`config.mk`:
```
export PLATFORM = ihp-sg13g2
export DESIGN_NAME = barrier_arrival_unit
export DESIGN_NICKNAME = d
export VERILOG_FILES = /design/src/rtl/pkg_opengpu.sv /design/src/rtl/barrier_req_fifo.sv /design/src/rtl/barrier_arrival_unit.sv
export SDC_FILE = /design/constraint.sdc
export NUM_CORES = 1
export LEC_CHECK = 0
export BUFFER_PORTS_ARGS = -buffer_cell sg13g2_buf_4
export CORE_ASPECT_RATIO = 1.5
export CORE_MARGIN = 17
export CORE_UTILIZATION = 48
export DETAILED_ROUTE_END_ITERATION = 10
export PLACE_DENSITY = 0.67
export RECOVER_POWER = 50
export SLEW_MARGIN = 10
export SYNTH_ARGS = -nofsm -noshare
export SYNTH_HDL_FRONTEND = slang
export SYNTH_HIERARCHICAL = 1
export SYNTH_SLANG_ARGS = --single-unit
```
`constraint.sdc`:
```
create_clock -name clk -period 2.4 [get_ports clk]
set_clock_uncertainty 0.2 [all_clocks]
set_input_delay 0.36 -clock clk [delete_from_list [all_inputs] [get_ports clk]]
set_output_delay 0.36 -clock clk [all_outputs]
set_load 0.03 [all_outputs]
```
`src/rtl/pkg_opengpu.sv`:
```
// Shared core types for the barrier front end.
// Warp geometry, barrier request bundle and per-warp wait states.
package pkg_opengpu;

   localparam int WARPS_PER_CORE   = 8;
   localparam int WARP_ID_WIDTH    = $clog2(WARPS_PER_CORE);
   localparam int BARRIER_ID_WIDTH = 4;

   typedef enum logic [1:0] {
      BW_IDLE    = 2'd0,
      BW_QUEUED  = 2'd1,
      BW_WAITING = 2'd2
   } barrier_wait_state_e;

   typedef struct packed {
      logic [WARP_ID_WIDTH-1:0]    warp_id;
      logic [BARRIER_ID_WIDTH-1:0] barrier_id;
      logic                        is_block;
      logic                        killed;
   } barrier_req_t;

endpackage

```
`src/rtl/barrier_req_fifo.sv`:
```
// Sync FIFO of barrier requests with occupancy count.
// Entries whose warp is killed get their killed bit set in place.
module barrier_req_fifo
   import pkg_opengpu::*;
#(
   parameter int DEPTH     = 4,
   parameter int NUM_WARPS = WARPS_PER_CORE
) (
   input  logic                   clk,
   input  logic                   rst_n,
   input  logic                   push_i,
   input  barrier_req_t           push_data_i,
   input  logic                   pop_i,
   input  logic [NUM_WARPS-1:0]   kill_i,
   output barrier_req_t           head_o,
   output logic [$clog2(DEPTH):0] count_o,
   output logic                   empty_o
);

   localparam int AW = $clog2(DEPTH);

   barrier_req_t    mem_q [DEPTH];
   logic [AW-1:0]   wptr_q;
   logic [AW-1:0]   rptr_q;
   logic [AW:0]     count_q;

   // Pointers wrap naturally because DEPTH is a power of two.
   always_ff @(posedge clk or negedge rst_n) begin
      if (!rst_n) begin
         wptr_q  <= '0;
         rptr_q  <= '0;
         count_q <= '0;
      end else begin
         if (push_i) wptr_q <= wptr_q + 1'b1;
         if (pop_i)  rptr_q <= rptr_q + 1'b1;
         case ({push_i, pop_i})
            2'b10:   count_q <= count_q + 1'b1;
            2'b01:   count_q <= count_q - 1'b1;
            default: count_q <= count_q;
         endcase
      end
   end

   // Storage: mark killed entries, then write the pushed entry.
   always_ff @(posedge clk) begin
      for (int i = 0; i < DEPTH; i++) begin
         if (kill_i[mem_q[i].warp_id]) mem_q[i].killed <= 1'b1;
      end
      if (push_i) mem_q[wptr_q] <= push_data_i;
   end

   assign head_o  = mem_q[rptr_q];
   assign count_o = count_q;
   assign empty_o = (count_q == '0);

endmodule

```
`src/rtl/barrier_arrival_unit.sv`:
```
// Warp-side barrier front end: serializes SYNC/WSYNC arrivals,
// blocks warps until woken and flags deadlocks by timeout.
module barrier_arrival_unit
   import pkg_opengpu::*;
#(
   parameter int NUM_WARPS      = WARPS_PER_CORE,
   parameter int QUEUE_DEPTH    = 4,
   parameter int TIMEOUT_CYCLES = 65535
) (
   input  logic                        clk,
   input  logic                        rst_n,
   input  logic                        req_valid,
   output logic                        req_ready,
   input  logic [WARP_ID_WIDTH-1:0]    req_warp_id,
   input  logic [BARRIER_ID_WIDTH-1:0] req_barrier_id,
   input  logic                        req_is_block,
   output logic                        barrier_arrive,
   output logic [WARP_ID_WIDTH-1:0]    arrive_warp_id,
   output logic [BARRIER_ID_WIDTH-1:0] barrier_id,
   output logic                        is_block_barrier,
   input  logic [NUM_WARPS-1:0]        warp_wake,
   input  logic [NUM_WARPS-1:0]        warp_kill,
   output logic [NUM_WARPS-1:0]        warp_blocked,
   output logic                        protocol_error,
   output logic                        timeout_error,
   output logic [WARP_ID_WIDTH-1:0]    timeout_warp_id,
   input  logic                        error_clear
);

   localparam int CW = $clog2(QUEUE_DEPTH) + 1;

   barrier_req_t             head;
   barrier_req_t             push_data;
   logic [CW-1:0]            count;
   logic                     empty;
   logic                     req_fire;
   logic                     req_idle;
   logic                     push;
   logic                     pop;
   logic                     head_live;
   logic [NUM_WARPS-1:0]     idle_vec;
   logic [NUM_WARPS-1:0]     hit_vec;
   logic [WARP_ID_WIDTH-1:0] first_hit;
   logic                     perr_q;
   logic                     terr_q;
   logic [WARP_ID_WIDTH-1:0] tid_q;

   assign req_ready = (count < CW'(QUEUE_DEPTH));
   assign req_fire  = req_valid & req_ready;
   assign req_idle  = idle_vec[req_warp_id];
   assign push      = req_fire & req_idle;

   assign push_data = '{
      warp_id:    req_warp_id,
      barrier_id: req_barrier_id,
      is_block:   req_is_block,
      killed:     warp_kill[req_warp_id]
   };

   // The controller has no backpressure: head pops every cycle.
   assign pop       = ~empty;
   assign head_live = pop & ~head.killed & ~warp_kill[head.warp_id];

   barrier_req_fifo #(
      .DEPTH     (QUEUE_DEPTH),
      .NUM_WARPS (NUM_WARPS)
   ) u_fifo (
      .clk         (clk),
      .rst_n       (rst_n),
      .push_i      (push),
      .push_data_i (push_data),
      .pop_i       (pop),
      .kill_i      (warp_kill),
      .head_o      (head),
      .count_o     (count),
      .empty_o     (empty)
   );

   assign barrier_arrive   = head_live;
   assign arrive_warp_id   = pop ? head.warp_id : '0;
   assign barrier_id       = pop ? head.barrier_id : '0;
   assign is_block_barrier = pop & head.is_block;

   for (genvar w = 0; w < NUM_WARPS; w++) begin : g_warp
      barrier_wait_state_e st_q;
      barrier_wait_state_e st_d;
      logic [15:0]         cnt_q;
      logic [15:0]         cnt_d;
      logic                push_me;
      logic                arr_me;

      assign push_me = push & (req_warp_id == WARP_ID_WIDTH'(w));
      assign arr_me  = head_live & (head.warp_id == WARP_ID_WIDTH'(w));

      // Next state: kill, then wake, then enqueue, then arrival.
      always_comb begin
         st_d  = st_q;
         cnt_d = '0;
         if (warp_kill[w]) begin
            st_d = BW_IDLE;
         end else if (st_q != BW_IDLE && warp_wake[w]) begin
            st_d = BW_IDLE;
         end else if (st_q == BW_IDLE && push_me) begin
            st_d = BW_QUEUED;
         end else if (st_q == BW_QUEUED && arr_me) begin
            st_d = BW_WAITING;
         end
         if (!warp_kill[w] && st_q == BW_WAITING) begin
            cnt_d = (cnt_q == 16'hFFFF) ? cnt_q : cnt_q + 16'd1;
         end
      end

      // Per-warp wait state and deadlock timer.
      always_ff @(posedge clk or negedge rst_n) begin
         if (!rst_n) begin
            st_q  <= BW_IDLE;
            cnt_q <= '0;
         end else begin
            st_q  <= st_d;
            cnt_q <= cnt_d;
         end
      end

      assign warp_blocked[w] = (st_q != BW_IDLE);
      assign idle_vec[w]     = (st_q == BW_IDLE);
      assign hit_vec[w]      = (cnt_q == 16'(TIMEOUT_CYCLES));
   end

   // Lowest-numbered warp among those timing out this cycle.
   always_comb begin
      first_hit = '0;
      for (int i = NUM_WARPS - 1; i >= 0; i--) begin
         if (hit_vec[i]) first_hit = WARP_ID_WIDTH'(i);
      end
   end

   // Error reporting: one-cycle protocol pulse, sticky timeout.
   always_ff @(posedge clk or negedge rst_n) begin
      if (!rst_n) begin
         perr_q <= 1'b0;
         terr_q <= 1'b0;
         tid_q  <= '0;
      end else begin
         perr_q <= req_fire & ~req_idle;
         if (error_clear) begin
            terr_q <= 1'b0;
            tid_q  <= '0;
         end else if (!terr_q && |hit_vec) begin
            terr_q <= 1'b1;
            tid_q  <= first_hit;
         end
      end
   end

   assign protocol_error  = perr_q;
   assign timeout_error   = terr_q;
   assign timeout_warp_id = tid_q;

endmodule
```
* Word level (Yosys, flattened, before mapping)
Memories as Yosys holds them, arrays and structs flattened.
Cells that the tools add are included.
** Storage, ports and cells
- Register bits after elaboration :: 156
- Bits in latches :: 0
- Bits in writable memories :: 36
- Bits in read-only memories :: 0
- Bits of input ports :: 28
- Output and inout port bits :: 23
- Logic and storage cells :: 275
- Memories kept :: 1
** Memories
- u_fifo.mem_q :: depth 4, width 9, read ports 5, clocked after memory_dff 0, wr ports 5, RTL line barrier_req_fifo.sv:22 : barrier_req_t mem_q [DEPTH];
** Operators by class
- Add/subtract/negate cells :: 12
- Multiply operators :: 0
- Div/mod/pow operators :: 0
- Magnitude comparators :: 7
- Equal/unequal tests :: 48
- Shift operators :: 0
- Multiplexer cells :: 87
- Bitwise gates (word level) :: 26
- Reduce and logical (&&, ||, !) cells :: 72
** Operators by type and width (count)
- $mux 16 :: 16
- $add 16x1->16 const B :: 8
- $eq 16x16->1 const B :: 8
- $mux 2 :: 32
- $logic_and 1x1->1 :: 33
- $mux 3 :: 11
- $reduce_bool 4->1 :: 8
- $eq 3x3->1 const B :: 8
- $lt 3x4->1 const B :: 6
- $and 1x1->1 :: 22
- $bmux 1 s3 :: 7
- $reduce_bool 2->1 :: 10
- $mux 1 :: 19
- $eq 2x1->1 const B :: 9
- $eq 2x2->1 const B :: 9
- $logic_not 2->1 :: 8
- $ne 2x2->1 const B :: 8
- $eq 3x2->1 const B :: 4
- $logic_not 1->1 :: 9
- $logic_not 3->1 :: 3
- $reduce_or 8->1 :: 1
- $eq 3x1->1 const B :: 2
- $pmux 3 s2 :: 1
- $add 2x1->2 const B :: 2
- 5 further kinds :: 8

* Depth between registers and ports, before layout
Gate-level depths: netlist of the first run.
- Depth after elaboration :: 11
- Gate-level depth with buffers :: 10
- Gate-level depth less buffers :: 8

* Hierarchy
The synthesis of the first run kept the hierarchy.
** Modules (own cells, without submodules)
- barrier_arrival_unit :: instances 1, cells an instance 792, area an instance 13635.1 µm²
- barrier_req_fifo :: instances 1, cells an instance 166, area an instance 4004.2 µm²

* Worst setup path after synthesis of the first run
No wires, ideal clock.
- Path kind :: in2reg
- Start point :: in req_warp_id[1]
- End point :: mem u_fifo/mem_q[0][7] in the netlist's numbering
- Setup time :: 0.122 ns
- Data arrival time :: 1.744 ns
- Required time :: 2.078 ns
- Path slack :: 0.334 ns
- Stages :: 9
- Path buffers :: 3
- Path through :: buf_2 > mux4_1 > mux2_1 > nor3_1 > buf_16 > nor2b_2 > and2_1 > buf_8 > mux2_1
** RTL lines
- start: declaration :: RTL line barrier_arrival_unit.sv:14 : input logic [WARP_ID_WIDTH-1:0] req_warp_id,
- end: declaration :: RTL line barrier_req_fifo.sv:22

==> results.md, run 1 <==
Outcome:
- The run finished, with violations left.
- The final reports fail on fanout limit.

Yosys:
- In this run, distinct cell masters in the synthesized netlist total 38.
- The average instance in the mapped netlist occupies about 18 µm².
- The Yosys step of the flow raised 4 warnings.
- The main flop type after synthesis is sg13g2_dfrbpq_1.
- Of the post-synthesis cell area, the dominant cell type holds 0.5332.
- For this run, the register share of the synthesized area comes to 0.5332.
- The biggest area contributor in the post-synthesis netlist is sg13g2_dfrbpq_1.
- After synthesis, the cell types taking the most area are sg13g2_dfrbpq_1, sg13g2_nor2_1, sg13g2_xor2_1, sg13g2_mux4_1, sg13g2_mux2_1.
- The register bit total from synthesis is around 190.
- In this run the cell area of the synthesized design comes to 17640 µm².
- The synthesized instance count is approximately 960.

Final layout:
- After routing the design area is a little over 20000 µm².
- For this run, the number of standard cells in the final layout without fillers is around 1.1k.
- 0 antenna diodes ended up in the layout.
- The area overhead of the layout relative to synthesis is 15.70%.
- For this run, the post-layout net count is ~1.2k.
- The utilization after layout is 0.5674.
- The top cell types in the final layout, fill and taps aside, are sg13g2_dfrbpq_1, sg13g2_nor2_1, sg13g2_buf_1.
- Of the cells placed in the final design, the portion with a size suffix greater than 1 is 0.08826.
- The most common library cell in the layout ignoring fill and taps is sg13g2_dfrbpq_1.

Critical path:
- In this design, the stage delay of the slowest critical-path cell is between 0.3 and 0.4 ns.
- For the worst setup path, the data required time is approximately 1.8 ns.
- The critical path class is reg2out.
- The worst path buffer plus inverter count is 1.
- The data arrival at the endpoint of the critical path is 1.68 ns.
- STA classifies the critical path startpoint as a register.
- STA classifies the critical path endpoint as a primary output.
- The top fanout value on the critical path is 8.
- The flop-to-flop setup slack is 0.19 ns.
- The most numerous cell type found on the critical path is sg13g2_mux4_1.
- Among cell families on the critical path, the largest total delay comes from multiplexers.
- The cell at the slowest stage of the critical path is sg13g2_mux4_1.
- Traced cell by cell, the critical path runs through mux4_1, mux4_1, mux2_1, nor2b_1, buf_4.

Global route:
- The global route total overflow is 0.
- Across every metal layer, demand over resource in global routing totals 0.07340.
- The number of antenna violations at the first check in global routing is 0.
- The number of global-route vias before repair is between 7k and 8k.
- Entering global routing, the biggest net connects 17 pins.
- The first global-routing pass estimated around 45000 µm of wire.

Timing:
- The number of max-fanout violations in the final report is 1.
- The worst pin sits at a relative slew slack of 0.8282.
- Setup repair after global routing left no endpoint under its margin.
- Static timing analysis puts the maximum clock frequency at approximately 450 MHz.
- Of the available clock period, the critical path in the final layout requires 0.9342.
- The count of final setup violators is 0.
- The hold violation total from the final report is 0.
- The count of pins over their slew limit is 0.
- For the pin with the worst max-slew slack, the measured transition is 0.4309 ns.
- After routing, the total negative slack on setup checks comes to 0 ns.
- The clock period minus final worst setup slack is approximately 2.2 ns.

CTS:
- The longest clock path from root to sink contains 3 buffers.
- Once the clock tree was built, the resizer swapped 0 gates to a different size.
- The tree is rooted in a sg13g2_buf_8.
- Clock-pin slew was measured on the worst setup and hold paths at around 0.030 ns.
- The total clock sinks is roughly 190.
- The clock latency on the worst-skew pair is around 0.37 ns.
- The clock tree synthesis step divided the H-tree into 5 levels.
- Clock tree synthesis inserted a total of 49 buffers.
- The CTS tree is built.

Drt:
- The number of search-and-repair iterations in the first detailed-routing pass is 4.
- The detail-routed net length per standard cell is about 24 µm.
- Summed over all nets, wire length on Metal4 after detailed routing comes to 402 µm.
- Summing over every cut layer, the via total after detailed routing is 6930.
- The detailed-routing wirelength on Metal2 is around 15000 µm.
- In this run the remaining antenna-violating nets after routing total 0.
- The number of violations reported at the end of detailed-routing iteration 0 is ~310.
- The final routed DRC violation total is 0.
- Using the TritonRoute via totals, the vias-per-cell ratio works out to 6.117.
- The Metal3 wire length is between 10000 and 15000 µm.
- Wires add up to between 20000 and 30000 µm.

Min path:
- The worst hold path belongs to the class in2reg.

Run:
- The count of max-cap constraint violations is 0.

Floorplanning:
- During I/O placement, the number of pins put on the boundary was between 50 and 60.
- The die span in x is roughly 190 µm.
- Measured along the y axis, the die boundary spans 268.8 µm.
- The core region is between 30000 and 40000 µm².
- For this configuration, the core starts out at a cell density of 0.4904.
- The count of inserted tapcells is 0.
- The initialized floorplan defines 61 standard-cell rows.
- The floorplan step defined a die boundary enclosing just over 50000 µm².

Pwr:
- IR analysis of the VDD net gives a maximum drop of just under 0.01 V.
- The power density over cell area is approximately 470 nW/µm².
- Summed over all cells, the static leakage comes to roughly 1100 nW.

Placement:
- In this run the tool buffered the top-level ports with 50 buffer cells.
- The placed instance area is about 19000 µm².
- The wire-length estimate of the detail-placed layout is ~20000 µm.
- The number of instances in the placed design is about 1.1k.
- The routability-driven placement congestion ratio is roughly 0.51.
[what timing repair did]
| action | in CTS | in global routing |
|---|---|---|
| setup buffers | 0 | 0 |
| hold buffers | 17 | 0 |
| endpoints found under the hold margin | 34 | 0 |
[worst paths after layout]
check / start / end / cells past startpoint
max: u_fifo/rptr_q[1] / barrier_arrive / 5
max reg2reg: u_fifo/rptr_q[1] / g_warp[1].st_q[1] / 7
min reg2reg: timeout_warp_id[2] / timeout_warp_id[2] / 2
min in group asynchronous: rst_n / g_warp[2].cnt_q[2] / 2
max in group asynchronous: rst_n / g_warp[4].st_q[1] / 4
min: warp_kill[1] / g_warp[1].st_q[0] / 3
[where the power goes]
group	internal, mW	switching, mW
sequential	4.82	0.196
clock	1.98	0.955
combinational	0.873	0.707
[logic make-up (layout without fill, tap and decap cells)]
| family | count (synthesis) | after routing | synth area share |
|---|---|---|---|
| AO/OA/AOI/OAI | 84 | 84 | 0.04504 |
| XOR/XNOR | 92 | 92 | 0.07571 |
| buffers and inverters | 76 | 216 | 0.03384 |
| flip-flops | 192 | 192 | 0.5332 |
| multiplexers | 58 | 58 | 0.08116 |
| other | 1 | 36 | 0.0004114 |
| AND/OR/NAND/NOR | 455 | 455 | 0.2306 |
[cell usage after synthesis, types with 9 or more instances]
master / n
sg13g2_nand4_1: 29
sg13g2_or2_1: 12
sg13g2_nand3_1: 52
sg13g2_xnor2_1: 33
sg13g2_o21ai_1: 12
sg13g2_nand3b_1: 9
sg13g2_nand2_1: 48
sg13g2_xor2_1: 59
sg13g2_a21oi_1: 61
sg13g2_mux2_1: 39
sg13g2_nand2b_1: 20
sg13g2_dfrbpq_1: 192
sg13g2_and2_1: 15
sg13g2_nor3_1: 45
sg13g2_nor2_1: 140
sg13g2_nor2b_1: 44
sg13g2_buf_1: 30
sg13g2_mux4_1: 19
sg13g2_inv_1: 30
sg13g2_and4_1: 17
sg13g2_buf_2: 12
[per-stage QoR]
| stage | hold WS [ns] | power, mW | setup WS [ns] |
|---|---|---|---|
| 5_1_grt | 0.01397 | 9.871 | 0.07443 |
| 2_1_floorplan | 0.06471 | 6.170 | 0.3341 |
| 4_1_cts | 0.01343 | 9.602 | 0.1519 |
| 3_3_place_gp | 0.07752 | 6.619 | 0.2482 |
| 6_report | 0.03546 | 9.527 | 0.1580 |
| 3_5_place_dp | 0.08279 | 6.635 | 0.1880 |
[worst register-to-register path, stage delays in order, from the launching register on]
cell	delay (ns)
sg13g2_dfrbpq_1	0.27
sg13g2_mux4_1	0.38
sg13g2_mux4_1	0.31
sg13g2_or4_1	0.22
sg13g2_nor2_1	0.13
sg13g2_a21oi_1	0.09
sg13g2_nor3_1	0.09
sg13g2_dlygate4sd3_1	0.39
[registers in the layout, summed over array words and instances (netlist names)]
name	count
g_warp.cnt_q	128
u_fifo/mem_q	36
protocol_error	1
u_fifo/count_o	3
u_fifo/rptr_q	2
g_warp.st_q	16
timeout_error	1
timeout_warp_id	3
u_fifo/wptr_q	2
[per-layer routing]
layer / global-route usage / up-vias / part of all wire
Metal1: - / 3775 / -
Metal2: 0.1921 / 3101 / 0.57
Metal3: 0.1092 / 54 / 0.41
Metal4: 0.001114 / 0 / 0.015
Metal5: 0 / - / 0
[final cells by class]
| class | instances | area (µm²) |
|---|---|---|
| Timing Repair Buffer | 137 | 1455 |
| Inverter | 30 | 163.3 |
| Fill cell | 1894 | 15560 |
| Tie cell | 36 | 261.3 |
| Clock buffer | 49 | 1504 |
| Sequential cell | 192 | 9406 |
| Multi-Input combinational cell | 689 | 7619 |
Note: power is estimated with default switching activity, not from simulation.
==> run 2, diff against run 1 <==
--- a/config.mk
+++ b/config.mk
@@ -15,5 +15,4 @@
 export SLEW_MARGIN = 10
 export SYNTH_ARGS = -nofsm -noshare
 export SYNTH_HDL_FRONTEND = slang
-export SYNTH_HIERARCHICAL = 1
 export SYNTH_SLANG_ARGS = --single-unit
==> run 2 against run 1 <==
  * The flow still finishes with violations (fanout limit)
  * Cell count shrank 0.79%
  * Combinational power shrank 13%
  * Flip-flop and latch count is the same
==> results.md, run 2 <==
Drt:
- The number of search-and-repair iterations in the first detailed-routing pass is 4 (unchanged).
- The mean number of vias per cell is 6.202 (+1.4%).
- The count of antenna-violating nets left after detailed routing is 0 (unchanged).
- The detailed-routed wire length on Metal4 came to 1196 µm (+200%).
- The detailed-routing wirelength on Metal2 came to 16110 µm (+4.2%).
- The number of violations reported at the end of detailed-routing iteration 0 came to 340 (+8.3%).
- The routed wire length is 28150 µm (+4.0%).
- The final routed DRC violation total is 0 (unchanged).
- The detail-routed net length per standard cell was 25.05 µm (+4.9%).
- The Metal3 wire length is 10840 µm (-3.2%).
- The overall via count from detail_route was 6971 (+0.59%).

Yosys:
- The synthesized-area fraction occupied by xor and xnor cells came to 0.07614 (+0.0004303).
- The synthesized instance count is 959 (+0.10%).
- The area fraction in and, or, nand and nor cells after synthesis is 0.2262 (-0.004458).
- The most area-hungry cell type in the Yosys netlist is sg13g2_dfrbpq_1.
- The number of library cell types mapped by synthesis is 36 (-5.3%).
- The proportion of synthesized area in mux cells came to 0.09343 (+0.01227).
- After synthesis, the most frequently instantiated cells are sg13g2_dfrbpq_1, sg13g2_nor2_1, sg13g2_nand2_1, sg13g2_xor2_1, sg13g2_a21oi_1.
- In the post-synthesis netlist, the biggest area contributors are sg13g2_dfrbpq_1, sg13g2_nor2_1, sg13g2_mux4_1, sg13g2_mux2_1, sg13g2_xor2_1.
- The top-area cell type share of the netlist area is 0.5305 (-0.002735).
- The post-synth design cell area was 17730 µm² (+0.51%).
- The register bit total from synthesis was 192 (unchanged).
- The most used flip-flop cell after synthesis is sg13g2_dfrbpq_1.
- The sequential area share after synthesis was 0.5305 (-0.002735).
- The most frequent cell after synthesis is sg13g2_dfrbpq_1.
- The synthesized area per cell was 18.49 µm² (+0.41%).
- By area, the combinational part of the netlist is dominated by simple AND/OR/NAND/NOR gates.
- The number of warning messages in the yosys log is 1 (-3).
- The area fraction in compound gates after synthesis is 0.03479 (-0.01025).

Min path:
- In this run the most critical hold path is launched from warp_kill[7].
- The destination of the worst hold path is g_warp[7].cnt_q[13].
- The number of cells traversed by the worst hold path is 4 (+1).
- The path category of the worst min-delay check is in2reg.

Pwr:
- The reported net switching power is 1.716 mW (-7.7%).
- The power density over cell area is 455.5 nW/µm² (-2.4%).
- The internal power consumption is 7.598 mW (-0.91%).
- The clock group share of total power is 0.316 (+0.008).
- The share of power burned in registers is 0.537 (+0.011).
- The overall power after layout is 9.315 mW (-2.2%).
- The standby leakage power was 1098 nW (+0.81%).
- The peak supply drop came to 0.01314 V (+32%).
- The combinational cell fraction of total power is 0.148 (-0.018).
- The net switching share of the total power is 0.1842 (-0.01088).

Final layout:
- Compared with the post-synthesis result, the final layout area differs by 15.33%.
- The register containing the most flip-flops in the final layout is g_warp.cnt_q.
- The number of nets in the layout is 1154 (-0.77%).
- The utilization after layout is 0.5667 (-0.0006340).
- The layout cell share with drive strength beyond 1 came to 0.08897 (+0.0007067).
- The largest registers in the layout are g_warp.cnt_q (128), u_fifo.mem_q (36), g_warp.st_q (16).
- In the layout the commonest cells are sg13g2_dfrbpq_1, sg13g2_nor2_1, sg13g2_buf_1.
- The register area is 9408 µm² (about the same).
- The number of flip-flops under the largest register name is 128 (unchanged).
- Leaving out fill and tap cells, the most frequent cell in the layout is sg13g2_dfrbpq_1.
- The antenna diode instance count came to 0 (unchanged).
- The total of fill cells in the finished design is 1892 (-0.11%).
- The multi-input combinational cell area is 7582 µm² (-0.48%).

Global route:
- The wire length of the first global-routing pass is 45940 µm (+2.2%).
- The number of global-route vias before repair is 7259 (+0.79%).
- The global router's overall resource usage came to 0.07531 (+0.001903).
- The global route total overflow was 0 (unchanged).
- The pin count of the biggest net entering global routing is 17 (unchanged).
- The number of antenna violations at the first check in global routing is 0 (unchanged).

Timing:
- The minimum setup slack in the final design came to 0.1460 ns (-0.01202 ns).
- The maximum frequency from static timing analysis came to 443.7 MHz (-0.53%).
- Setup repair after global routing left no endpoint under its margin.
- The post-route worst hold slack is 0.05697 ns (+0.02151 ns).
- The worst slew slack as a fraction of its limit is 0.8044 (-0.02374).
- The final-layout setup total negative slack is 0 ns (unchanged).
- The hold violation total from the final report is 0 (unchanged).
- The worst-margin pin slew is 0.4904 ns (+0.05953 ns).
- The count of final setup violators is 0 (unchanged).
- The final worst-path cycle share is 0.9392 (+0.005007).
- The clock period minus final worst setup slack is 2.254 ns (+0.01202 ns).
- The count of pins over their slew limit is 0 (unchanged).
- The number of max-fanout violations in the final report is 1 (unchanged).

Outcome:
- The run finished, with violations left.
- The checks that failed: fanout limit.

Floorplanning:
- The height of the die came to 269.4 µm (+0.22%).
- The core area is 36080 µm² (+0.31%).
- The total die area is 51430 µm² (+0.44%).
- The total I/O pin count is 51 (unchanged).
- The number of rows created at floorplan is 61 (unchanged).
- The count of inserted tapcells was 0 (unchanged).
- The initial cell density of the core is 0.4914 (+0.001010).
- The die span in x is 190.9 µm (+0.21%).

Run:
- The count of max-cap constraint violations is 0 (unchanged).

Critical path:
- The number of cells on the worst reg-to-reg path is 8 (+1).
- The flop-to-flop setup slack came to 0.26 ns (+0.07 ns).
- The worst path buffer plus inverter count is 1 (unchanged).
- The data required time at the worst endpoint was 1.84 ns (about the same).
- The critical path goes through mux4_1, mux2_1, a221oi_1, mux2_1, and2_1, buf_4.
- In this run the critical register-to-register path is captured at g_warp[4].st_q[1].
- The delay of the slowest critical-path stage came to 0.32 ns (-0.06 ns).
- The critical path's top delay family is multiplexers.
- Among all stages on the critical path, the largest delay is contributed by sg13g2_mux4_1.
- The data arrival at the endpoint of the critical path is 1.69 ns (about the same).
- The worst register-to-register path begins at u_fifo.rptr_q[0].
- STA classifies the critical path startpoint as a register.
- The capturing element type of the critical path is a primary output.
- The most common cell type on the critical path is sg13g2_mux2_1.
- The top fanout value on the critical path was 7 (-1).
- The critical path class is reg2out.

CTS:
- TritonCTS built the clock tree.
- The total clock sinks is 192 (unchanged).
- The total CTS buffers is 49 (unchanged).
- The clock-pin slew reported for the worst setup and hold paths after clock tree synthesis is 0.03 ns (about the same).
- The buffer depth of the longest clock path was 3 (unchanged).
- The clock latency on the worst-skew pair is 0.37 ns (about the same).
- The master cell of the clock root buffer is sg13g2_buf_8.
- The H-tree depth is 5 (unchanged).

Placement:
- The post-detailed-placement half-perimeter wirelength is 21210 µm (+3.7%).
- The number of buffers inserted by port buffering is 50 (unchanged).
- The pre-CTS setup slack is 0.4382 ns (+0.2502 ns).
- The routability-driven placement congestion ratio is 0.5100 (about the same).
==> run 2: power by group through the flow <==
stage / sequential, mW / clock (mW) / combinational [mW]
final: 5.00 / 2.94 / 1.37
after global routing: 5.03 / 3.13 / 1.48
after CTS: 5.00 / 2.98 / 1.37
after detailed placement: 5.03 / 0 / 1.34
after global placement: 5.03 / 0 / 1.32
after floorplan: 4.91 / 0 / 1.16
==> run 2: layer usage <==
layer	vias to the layer above	part of all wire	track usage
Metal2	3130	0.57	0.2017
Metal3	108	0.39	0.1061
Metal4	2	0.042	0.003833
Metal1	3731	-	-
Metal5	-	0.00021	0
==> run 2: logic make-up (layout without fill, tap and decap cells) <==
| kind of cell | count (synthesis) | in the layout |
|---|---|---|
| AO/OA/AOI/OAI | 66 | 66 |
| multiplexers | 67 | 67 |
| flip-flops | 192 | 192 |
| XOR/XNOR | 93 | 93 |
| other | 1 | 36 |
| AND/OR/NAND/NOR | 449 | 449 |
| buffers and inverters | 91 | 221 |
==> run 2: area by class of cell <==
| type | instances | share of cell area |
|---|---|---|
| multi-input combinational | 675 | 0.3708 |
| clock buffer | 49 | 0.07356 |
| sequential | 192 | 0.4601 |
| inverter | 33 | 0.008784 |
| timing repair buffer | 139 | 0.07400 |
| tie | 36 | 0.01278 |
==> run 2: worst max path at each step <==
| stage | startpoint | end | cells past startpoint |
|---|---|---|---|
| 6_report | u_fifo.mem_q[1][6] | barrier_arrive | 6 |
| 5_1_grt | u_fifo.mem_q[1][6] | barrier_arrive | 6 |
| 4_1_cts | u_fifo.rptr_q[0] | barrier_arrive | 6 |
| 3_5_place_dp | u_fifo.rptr_q[0] | barrier_arrive | 6 |
| 3_3_place_gp | u_fifo.rptr_q[0] | barrier_arrive | 7 |
| 2_1_floorplan | req_warp_id[2] | u_fifo.mem_q[3][7] | 8 |
==> run 2: through the flow <==
step,cell area [µm²],cells
floorplan,17980,994
global placement,18680,1050
detailed placement,18680,1050
CTS,20540,1121
global route,20450,1124
finish,20450,1124
==> run 2: worst reg2reg max path, stage delays in order, from the launching register on <==
cell and delay, ns:
sg13g2_dfrbpq_2 0.26, sg13g2_mux4_1 0.36, sg13g2_mux2_1 0.17, sg13g2_nor2_1 0.06
sg13g2_nor4_2 0.30, sg13g2_nand3_1 0.14, sg13g2_nor2b_1 0.09, sg13g2_nor3_1 0.07
sg13g2_dlygate4sd3_1 0.38
==> run 2: what timing repair did <==
item / in CTS / in global routing
hold buffers: 22 / 0
setup buffers: 0 / 3
endpoints found under the setup margin: 0 / 2
endpoints found under the hold margin: 35 / 0
gates resized for setup: 0 / 1
==> run 3, diff against run 2 <==
--- a/config.mk
+++ b/config.mk
@@ -10,6 +10,7 @@
 export CORE_MARGIN = 17
 export CORE_UTILIZATION = 48
 export DETAILED_ROUTE_END_ITERATION = 10
+export GPL_ROUTABILITY_DRIVEN = 0
 export PLACE_DENSITY = 0.67
 export RECOVER_POWER = 50
 export SLEW_MARGIN = 10
==> constraint.sdc (replaced) <==
create_clock -name clk -period 2.4 [get_ports clk]
set_clock_uncertainty 0.2 [all_clocks]
set_input_delay 0.24 -clock clk [delete_from_list [all_inputs] [get_ports clk]]
set_output_delay 0.24 -clock clk [all_outputs]
set_load 0.03 [all_outputs]
==> run 3 against run 2 <==
  * The run still ends with fanout limit unresolved
  * Clock-buffer cell count stayed put
  * Highest routed layer unchanged
  * Maximum frequency grew 1.4%
  * Power is 0.31% lower
  * Global-route usage about the same
==> results.md, run 3 (synthesized netlist as in run 2, its figures left out) <==
Floorplanning:
- The height of the die is 269.4 µm (unchanged).
- The count of inserted tapcells is 0 (unchanged).
- The total I/O pin count was 51 (unchanged).
- The die span in x was 190.9 µm (unchanged).
- The total die area is 51430 µm² (unchanged).
- The core area came to 36080 µm² (unchanged).
- The initial cell density of the core is 0.4914 (unchanged).
- The number of rows created at floorplan is 61 (unchanged).

Final layout:
- Leaving out fill and tap cells, the most frequent cells in the layout are sg13g2_dfrbpq_1, sg13g2_nor2_1, sg13g2_buf_1.
- The utilization after layout came to 0.5709 (+0.004174).
- The number of nets in the layout is 1160 (+0.52%).
- The final standard cell area without fillers came to 20600 µm² (+0.74%).
- In the final layout, the registers with the most flip-flops are g_warp.cnt_q (128), u_fifo.mem_q (36), g_warp.st_q (16).
- The number of flip-flops under the largest register name came to 128 (unchanged).
- The antenna diode instance count is 0 (unchanged).
- The most common library cell in the layout ignoring fill and taps is sg13g2_dfrbpq_1.
- The layout cell share with drive strength beyond 1 is 0.08673 (-0.002242).
- Ranked by flip-flop count, first place goes to g_warp.cnt_q.
- From synthesis to final layout, the design area changed by 16.18%.

Global route:
- The global router's overall resource usage was 0.07512 (-0.0001888).
- The number of global-route vias before repair was 7319 (+0.83%).
- The wire length of the first global-routing pass is 46120 µm (+0.39%).
- The pin count of the biggest net entering global routing came to 17 (unchanged).
- The global route total overflow came to 0 (unchanged).
- The number of antenna violations at the first check in global routing was 0 (unchanged).

Pwr:
- The standby leakage power is 1089 nW (-0.85%).
- The power density over cell area is 450.8 nW/µm² (-1.0%).
- The overall power after layout is 9.286 mW (-0.31%).
- The peak supply drop is 0.004988 V (-62%).

Drt:
- The mean number of vias per cell is 6.175 (-0.43%).
- The overall via count from detail_route is 6978 (+0.10%).
- The number of search-and-repair iterations in the first detailed-routing pass came to 4 (unchanged).
- The detail-routed net length per standard cell is 24.67 µm (-1.5%).
- The final routed DRC violation total is 0 (unchanged).
- The number of violations reported at the end of detailed-routing iteration 0 is 334 (-1.8%).
- The count of antenna-violating nets left after detailed routing is 0 (unchanged).
- The routed wire length is 27880 µm (-0.96%).

Critical path:
- STA classifies the critical path startpoint as a register.
- In this run the worst setup path begins at u_fifo.rptr_q[0].
- The worst register-to-register path begins at u_fifo.rptr_q[0].
- The data required time at the worst endpoint is 2.45 ns (+0.61 ns).
- Walking the worst path, the cells encountered are mux4_1, mux2_1, nor2_1, nor4_2, nand2_1, o21ai_1, a21oi_1, dlygate4sd3_1.
- The top fanout value on the critical path is 8 (+1).
- The delay of the slowest critical-path stage is 0.40 ns (+0.08 ns).
- The cell at the slowest stage of the critical path is sg13g2_mux4_1.
- The worst setup path is of the reg2reg kind.
- The worst path buffer plus inverter count is 1 (unchanged).
- The critical path's top delay family is multiplexers.
- The data arrival at the endpoint of the critical path is 2.28 ns (+0.59 ns).
- The worst setup path is captured at a register.

Placement:
- The post-detailed-placement half-perimeter wirelength came to 21080 µm (-0.59%).
- The placed instance area is 18650 µm² (-0.15%).
- The number of buffers inserted by port buffering is 50 (unchanged).

CTS:
- The clock-pin slew reported for the worst setup and hold paths after clock tree synthesis was 0.03 ns (about the same).
- The total clock sinks came to 192 (unchanged).
- The total CTS buffers is 49 (unchanged).
- The H-tree depth came to 5 (unchanged).
- The post-cts resize count is 0 (unchanged).
- The clock latency on the worst-skew pair was 0.37 ns (about the same).
- The tree is rooted in a sg13g2_buf_8.
- The buffer depth of the longest clock path is 3 (unchanged).
- The hold buffer count at CTS came to 35 (+59%).
- TritonCTS built the clock tree.
- The number of buffers inserted to repair setup after CTS is 0 (unchanged).

Min path:
- The startpoint identified for the worst hold timing path is warp_kill[1].
- The path category of the worst min-delay check is in2reg.

Timing:
- The count of pins over their slew limit was 0 (unchanged).
- The post-route worst hold slack was 0.04426 ns (-0.01271 ns).
- The number of max-fanout violations in the final report is 1 (unchanged).
- The final-layout setup total negative slack is 0 ns (unchanged).
- The final worst-path cycle share was 0.9266 (-0.01253).
- The worst-margin pin slew came to 0.4432 ns (-0.04722 ns).
- The maximum frequency from static timing analysis was 449.7 MHz (+1.4%).
- Setup repair after global routing left no endpoint under its margin.
- The clock period minus final worst setup slack is 2.224 ns (-0.03006 ns).
- The worst slew slack as a fraction of its limit is 0.8233 (+0.01883).
- The count of final setup violators came to 0 (unchanged).
- The hold violation total from the final report was 0 (unchanged).

Outcome:
- The final reports fail on fanout limit.
- The flow ran to the end, but the final reports show violations.

Run:
- The count of max-cap constraint violations is 0 (unchanged).
## run 3: per-layer routing
metal,vias up,global-route usage,wire [µm]
Metal1,3736,-,-
Metal2,3123,0.2000,16050
Metal3,117,0.1097,11190
Metal4,2,0.0001703,618
Metal5,-,0,16
## run 3: layout make-up
| class | instances | area (µm²) |
|---|---|---|
| timing repair buffer | 145 | 1655 |
| sequential | 192 | 9406 |
| tie | 36 | 261.3 |
| clock buffer | 49 | 1504 |
| inverter | 33 | 179.6 |
| multi-input combinational | 675 | 7593 |
| fill | 1893 | 15480 |
## run 3: worst paths after layout
kind / end / slack [ns] / cells past startpoint
max in group asynchronous: g_warp[6].cnt_q[1] / 1.25 / 4
min reg2reg: g_warp[3].cnt_q[7] / 0.09 / 2
max: g_warp[5].st_q[0] / 0.18 / 8
min: g_warp[1].st_q[0] / 0.04 / 3
max reg2reg: g_warp[5].st_q[0] / 0.18 / 8
min in group asynchronous: g_warp[0].cnt_q[2] / 0.16 / 2
## run 3: stage by stage
step	setup WS (ns)	std cells
3_5_place_dp	0.4606	1046
3_3_place_gp	0.4795	1046
6_report	0.1760	1130
5_1_grt	0.08101	1130
2_1_floorplan	0.8269	994
4_1_cts	0.1836	1130
## run 3: where the power goes
part	internal (mW)	switching, mW
Clock	1.98	0.947
Sequential	4.78	0.211
Combinational	0.829	0.540
## run 3: worst reg2reg max path, stage by stage, from the launching register on
cell                  delay, ns
sg13g2_dfrbpq_1            0.32
sg13g2_mux4_1              0.40
sg13g2_mux2_1              0.17
sg13g2_nor2_1              0.05
sg13g2_nor4_2              0.28
sg13g2_nand2_1             0.10
sg13g2_o21ai_1             0.11
sg13g2_a21oi_1             0.08
sg13g2_dlygate4sd3_1       0.39
